--- src/rtl/gnn_pkg.sv ---
// Shared constants and types for the GNN result readout path.
package gnn_pkg;
    localparam int N_NODES = 4;
    localparam int N_OUT   = 2;
    localparam int N_RES   = N_NODES * N_OUT;
    localparam int DW      = 21;
    localparam int IW      = 3;

    typedef logic signed [DW-1:0] res_t;

    typedef enum logic {
        IDLE = 1'b0,
        SEND = 1'b1
    } ser_state_e;
endpackage

--- src/rtl/gnn_frame_hold.sv ---
// Snapshot register bank for one result frame, read back one word at a time by index.
module gnn_frame_hold
    import gnn_pkg::*;
(
    input  logic                  clk,
    input  logic                  rst,
    input  logic                  cap,
    input  logic [N_RES*DW-1:0]   res_flat,
    input  logic [IW-1:0]         k,
    output res_t                  data
);

    res_t hold [N_RES];

    // Capture every word of the frame together; reset discards the snapshot.
    always_ff @(posedge clk) begin
        if (rst) begin
            for (int i = 0; i < N_RES; i++) hold[i] <= '0;
        end else if (cap) begin
            for (int i = 0; i < N_RES; i++) hold[i] <= res_t'(res_flat[i*DW +: DW]);
        end
    end

    assign data = hold[k];

endmodule

--- src/rtl/gnn_result_serializer.sv ---
// Snapshots the GNN result frame once all ready flags are high and streams it
// word by word over valid/ready. Frames that arrive mid-stream are dropped and
// flagged as a sticky overrun.
module gnn_result_serializer
    import gnn_pkg::*;
(
    input  logic                        clk,
    input  logic                        rst,
    input  logic [N_RES*DW-1:0]         res_flat,
    input  logic [N_RES-1:0]            res_rdy_flat,
    output logic                        m_valid,
    input  logic                        m_ready,
    output res_t                        m_data,
    output logic [IW-1:0]               m_idx,
    output logic                        m_last,
    output logic                        busy,
    output logic [7:0]                  frame_cnt,
    output logic                        overrun
);

    ser_state_e    state, state_nxt;
    logic [IW-1:0] k, k_nxt;
    logic          armed, armed_nxt;
    logic [7:0]    cnt_nxt;
    logic          ovr_nxt;
    logic          cap;
    logic          all_rdy;
    logic          accept;
    logic          last_beat;

    assign all_rdy   = &res_rdy_flat;
    assign last_beat = (k == IW'(N_RES - 1));
    assign accept    = (state == SEND) && m_ready;

    gnn_frame_hold u_hold (
        .clk      (clk),
        .rst      (rst),
        .cap      (cap),
        .res_flat (res_flat),
        .k        (k),
        .data     (m_data)
    );

    // State, beat index, arming, frame counter and sticky overrun registers.
    always_ff @(posedge clk) begin
        if (rst) begin
            state     <= IDLE;
            k         <= '0;
            armed     <= 1'b1;
            frame_cnt <= '0;
            overrun   <= 1'b0;
        end else begin
            state     <= state_nxt;
            k         <= k_nxt;
            armed     <= armed_nxt;
            frame_cnt <= cnt_nxt;
            overrun   <= ovr_nxt;
        end
    end

    // Next-state, capture/overrun decisions and stream outputs.
    always_comb begin
        state_nxt = state;
        k_nxt     = k;
        armed_nxt = armed;
        cnt_nxt   = frame_cnt;
        ovr_nxt   = overrun;
        cap       = 1'b0;
        m_valid   = 1'b0;
        busy      = 1'b0;
        m_last    = 1'b0;
        m_idx     = k;

        unique case (state)
            IDLE: begin
                if (all_rdy && armed) begin
                    cap       = 1'b1;
                    armed_nxt = 1'b0;
                    k_nxt     = '0;
                    state_nxt = SEND;
                end
            end
            SEND: begin
                m_valid = 1'b1;
                busy    = 1'b1;
                m_last  = last_beat;
                if (accept) begin
                    if (last_beat) begin
                        state_nxt = IDLE;
                        k_nxt     = '0;
                        cnt_nxt   = frame_cnt + 8'd1;
                    end else begin
                        k_nxt = k + 1'b1;
                    end
                end
                // A frame ready on the final accepted beat is not an overrun:
                // it stays armed and gets captured from IDLE next cycle.
                if (all_rdy && armed && !(accept && last_beat)) begin
                    ovr_nxt   = 1'b1;
                    armed_nxt = 1'b0;
                end
            end
            default: state_nxt = IDLE;
        endcase

        // Any cycle with a flag low re-arms for the next frame.
        if (!all_rdy) armed_nxt = 1'b1;
    end

endmodule

--- config.mk ---
export PLATFORM = ihp-sg13g2
export DESIGN_NAME = gnn_result_serializer
export DESIGN_NICKNAME = d
export VERILOG_FILES = /design/src/rtl/gnn_pkg.sv /design/src/rtl/gnn_frame_hold.sv /design/src/rtl/gnn_result_serializer.sv
export SDC_FILE = /design/constraint.sdc
export NUM_CORES = 1
export LEC_CHECK = 0
export BUFFER_PORTS_ARGS = -buffer_cell sg13g2_buf_4
export CAP_MARGIN = 30
export CORE_ASPECT_RATIO = 1.1
export CORE_MARGIN = 20
export CORE_UTILIZATION = 35
export DETAILED_ROUTE_END_ITERATION = 6
export GPL_ROUTABILITY_DRIVEN = 0
export SETUP_SLACK_MARGIN = 0.05
export SLEW_MARGIN = 20
export SYNTH_ARGS = -nofsm -noshare
export SYNTH_HDL_FRONTEND = slang
export SYNTH_SLANG_ARGS = --single-unit
--- constraint.sdc ---
create_clock -name clk -period 1.4 [get_ports clk]
set_input_delay 0.07 -clock clk [delete_from_list [all_inputs] [get_ports clk]]
set_output_delay 0.07 -clock clk [all_outputs]
set_load 0.02 [all_outputs]
== Word level (Yosys, flattened, before mapping) ==
Memory sizes are Yosys's and may differ from the RTL's. A register that Yosys moved wholly into a read port is not among the register bits.
Index checks and enable logic that the tools add are counted.
Widths: inputs -> output; s select.
Word-level totals
  bits in registers: 14
  memory bits (writable): 168
  output and inout port bits: 36
  memories kept: 1
Memory list
  u_hold.hold: words 8, bits a word 21, rd ports 1, clocked after memory_dff 1, write ports 8, RTL line gnn_frame_hold.sv:13  | res_t hold [N_RES];
Operators by class
  add/subtract/negate cells: 2
  equal/unequal tests: 4
  multiplexer cells: 29
  bitwise gates (word level): 10
  reduce and logical (&&, ||, !) cells: 11
Operators with widths (count)
  $mux 21: 8
  $mux 3: 5
  $mux 1: 13
  $add 8x1->8 const B: 1
  $or 1x1->1: 8
  $reduce_and 8->1: 1
  $pmux 3 s2: 1
  $reduce_and 2->1: 3
  $logic_and 1x1->1: 4
  $ne 2x1->1 const B: 2
  $pmux 1 s2: 2
  $add 3x1->3 const B: 1
  $eq 3x3->1 const B: 1
  $reduce_and 3->1: 1
  $ne 2x2->1 const B: 1
  $not 1->1: 2
  $reduce_or 2->1: 1
  $logic_not 1->1: 1

== Depth between registers and ports, before layout ==
  word-level depth: 8
  mapped depth: 7

== By module ==
Synthesis repeated with hierarchy kept, for this count alone.
Unflattened totals
  cell total of the unflattened synthesis: 892
  area, all modules: 17020.9 um^2
By module, submodules not included
  gnn_frame_hold: instances 1, cells an instance 805, area each 15582.1 um^2, seq. area each 8230.1 um^2
  gnn_result_serializer: instances 1, cells an instance 87, area each 1438.8 um^2, seq. area each 685.8 um^2

== Least setup slack after synthesis ==
OpenSTA, ideal clock, no wires.
  kind: reg2reg
  start point: register state
  end point: memory u_hold.hold[0][0] in the netlist's numbering
  arrival: 0.938 ns
  data required time: 1.281 ns
  setup slack: 0.343 ns
  stages on the path, launching flop included: 8
  buffers on the path: 3
  period minus slack after synthesis: 1.057 ns
  cell sequence: dfrbpq_1 > nand2b_1 > nor3_2 > nor2_1 > buf_4 > buf_16 > buf_16 > a21o_1
RTL lines
  start, declared: RTL line gnn_result_serializer.sv:21  | ser_state_e state, state_nxt;
  start signal, assigned: RTL line gnn_result_serializer.sv:53  | state <= state_nxt;
  end, declared: RTL line gnn_frame_hold.sv:13

==> summary.txt <==
Post-synth top area cell -> dfrbpq_1
Required time of the worst setup path -> 1330 ps
Overall Global Routing Usage -> 7.736%
Synth top area cells -> dfrbpq_1 55%, a21o_1 13%, mux4_1 9.7%, and2_1 9.4%, buf_16 3.3%
Critical path cell sequence -> buf_16 > buf_8 > mux4_1 > mux2_2 > buf_8
Clock root buffer -> buf_8
Slack of the worst reg-to-reg path -> 190 ps
VDD IR-drop max -> 18.04 mV
Setup ws final -> 25.02 ps
Crit path kind -> flip-flop to output pin
Port buffer count -> 214
Metal2 Routed Length -> 22.34 mm
Row Count -> 59
Slew Limit Fails -> 0
Synth Area per Inst -> 23.51 sq um
Area of the multi-input gates -> 0.006205 sq mm
Register Area -> 0.009067 sq mm
Synth Cell Area -> 0.01645 sq mm
Fmax -> 0.7273 GHz
CTS H-tree depth -> 5
Max cap viols -> 0
Critical path's most frequent cell -> buf_8
Nets -> 1540
Metal3 GRT Util -> 11.42%
Largest net degree at the start of global routing -> 17
Number of global-route vias before repair -> 7914
Tapcells -> 0
Via count -> 6895
GRT Max-Usage Layer -> Metal2
Clock Latency Late Sink -> 370 ps
CTS tree -> built
Worst clock skew -> 5.431 ps
Layout cell share with drive strength beyond 1 -> 23.43%
Worst-Margin Slew -> 264.5 ps
Metal4 Track Usage GR -> 0%
Drt first pass iters -> 4
Clock-pin slew on the worst setup and hold paths -> 30 ps
Final antenna diode count -> 0
DRC Markers -> 0
Routed wire length -> 38.45 mm
Initial core utilization -> 35.75%
Count of state elements after synthesis -> 185
Chip Width -> 246.7 um
Hold wc startpoint -> rst
DP Wirelength -> 29.53 mm
Clock sinks -> 185
Library cells used by synthesis -> 28
Max FO, Critical Path -> 6
Antenna-violating nets left -> 0
Metal4 Wirelength -> 466 um
Crit start category -> flip-flop
Post-synthesis sequential area ratio -> 55.08%
Worst Setup End Kind -> output pin
Fin crit period -> 1375 ps
GRT Metal2 Usage -> 20.51%
Metal3 Wirelength -> 15.64 mm
Crit path DAT -> 1300 ps
WL/cell -> 28.15 um
DR vias/cell -> 5.048
Syn Inst Count -> 700
Initial antenna violation count -> 0
Top cell type's share of synthesized area -> 55.08%
Dpl ws -> 125.0 ps
WHS Path Cells -> 3
Slowest stage cell, crit path -> mux4_1
Die area -> 0.06598 sq mm
Boundary pin count -> 215
Core Area -> 0.04603 sq mm
Failing checks -> max-fanout violations
Pwr dens -> 513.4 mW/mm^2
Post-Place Cells -> 1138
HP Class -> primary input to flip-flop
Clk buf depth -> 3
Finished Layout Cells -> 1366
CP max stage delay -> 250 ps
WHS -> 28.43 ps
Die height -> 267.4 um
Synth warnings -> 1
DR iter-0 viols -> 259
RSZ-0062 raised after global routing -> yes
Static Leak -> 1539 nW
Final Hold Fails -> 0
Slew HR -> 89.45%
Worst r2r dst -> u_hold.hold[5][17]$_SDFFCE_PN0P_
# fillers -> 2333
CTS Buf Count -> 49
R2R depth -> 7
Global-route wire length before repair -> 58.08 mm
Final period utilization -> 98.21%
Area delta synth->final -> 54.21%
Max-fanout violation count -> 1
Status -> finished, violations left
Total gr overflow -> 0
Reg2reg start -> armed$_SDFFE_PP1P_
Final setup fails -> 0
[state kept, by name, summed over array words and instances (netlist names), named ones only]
name	flops
frame_cnt	8
u_hold.hold	168
m_idx	3
overrun	1
armed	1
state	1
[power breakdown]
| group | switching (W) | internal [W] | total [W] |
|---|---|---|---|
| combinational | 0.000229 | 0.000524 | 0.000754 |
| clock | 0.00170 | 0.00341 | 0.00510 |
| sequential | 0.00000356 | 0.00716 | 0.00717 |
| total | 0.00193 | 0.0111 | 0.0130 |
[cells in the final DEF, fill, tap and decap left out, drive strengths merged, types with 3 or more instances in the layout]
master,synthesis,final
tiehi,1,185
nand2b,3,3
dfrbpq,185,185
inv,5,12
nor4,3,3
nor3,8,8
nor2,11,11
dlygate4sd3,0,168
buf,56,363
mux2,21,21
and2,171,171
mux4,42,42
xor2,3,3
a21o,168,168
xnor2,6,6
nand4,6,6
[critical path: cells and delay by family (launching register included)]
| family | cells | cell delay, ps |
|---|---|---|
| buffers and inverters | 3 | 280 |
| multiplexers | 2 | 430 |
| flip-flops | 1 | 230 |
[final cells by class]
| cell class | instances | share of cell area, % |
|---|---|---|
| Sequential cell | 185 | 35.73 |
| Inverter | 5 | 0.1073 |
| Tie cell | 185 | 5.291 |
| Timing Repair Buffer | 482 | 28.34 |
| Clock inverter | 7 | 0.1502 |
| Clock buffer | 49 | 5.928 |
| Multi-Input combinational cell | 453 | 24.45 |
[layer usage]
layer / part of all wire (%) / up-vias
Metal2: 58 / 3054
Metal4: 1.2 / 0
Metal3: 41 / 59
Metal1: - / 3782
Metal5: 0 / -
[worst max-delay path by stage]
stage | endpoint | depth (start not counted) | slack (ps)
2_1_floorplan | u_hold.hold[0][0]$_SDFFCE_PN0P_ | 7 | 340
3_3_place_gp | u_hold.hold[1][0]$_SDFFCE_PN0P_ | 7 | 140
3_5_place_dp | u_hold.hold[7][16]$_SDFFCE_PP0P_ | 9 | 130
4_1_cts | m_data[14] | 5 | -20
5_1_grt | m_data[6] | 5 | -60
6_report | m_data[12] | 5 | 30
[repair_timing]
| action | 4_1_cts | 5_1_grt |
|---|---|---|
| setup endpoints to repair | 20 | 21 |
| hold endpoints to repair | 168 | 0 |
| gates resized for setup | 31 | 14 |
| setup buffers | 2 | 2 |
| hold buffers | 168 | 0 |
| pin swaps | 0 | 0 |
[cells by family (layout without fill, tap and decap cells)]
group                  count (synthesis)  count (layout)  share of synthesized area [%]
AND/OR/NAND/NOR                      210             210                          11.69
flip-flops                           185             185                          55.08
AO/OA/AOI/OAI                        171             171                          13.13
multiplexers                          63              63                          12.04
buffers and inverters                 61             543                          7.222
XOR/XNOR                               9               9                         0.7939
other                                  1             185                        0.04411
[cell usage after synthesis, drive strengths merged]
library cell,instances
dfrbpq,185
a21oi,2
and2,171
tiehi,1
o21ai,1
nor4,3
nand4,6
nand2,2
xor2,3
nor2b,2
a21o,168
mux2,21
nand2b,3
nor3,8
buf,56
mux4,42
nand3b,1
and3,1
inv,5
xnor2,6
nand3,2
nor2,11
[stage by stage]
step	cell area [sq um]	power [W]	util, %	setup TNS [ps]
2_1_floorplan	17790	0.007409	-	0
3_3_place_gp	20680	0.007673	44.92	0
3_5_place_dp	20680	0.007674	44.92	0
4_1_cts	25230	0.01310	54.81	-80.23
5_1_grt	25370	0.01338	55.12	-780.9
6_report	25370	0.01303	55.12	0
No activity file was read; power rests on OpenSTA's default activity.
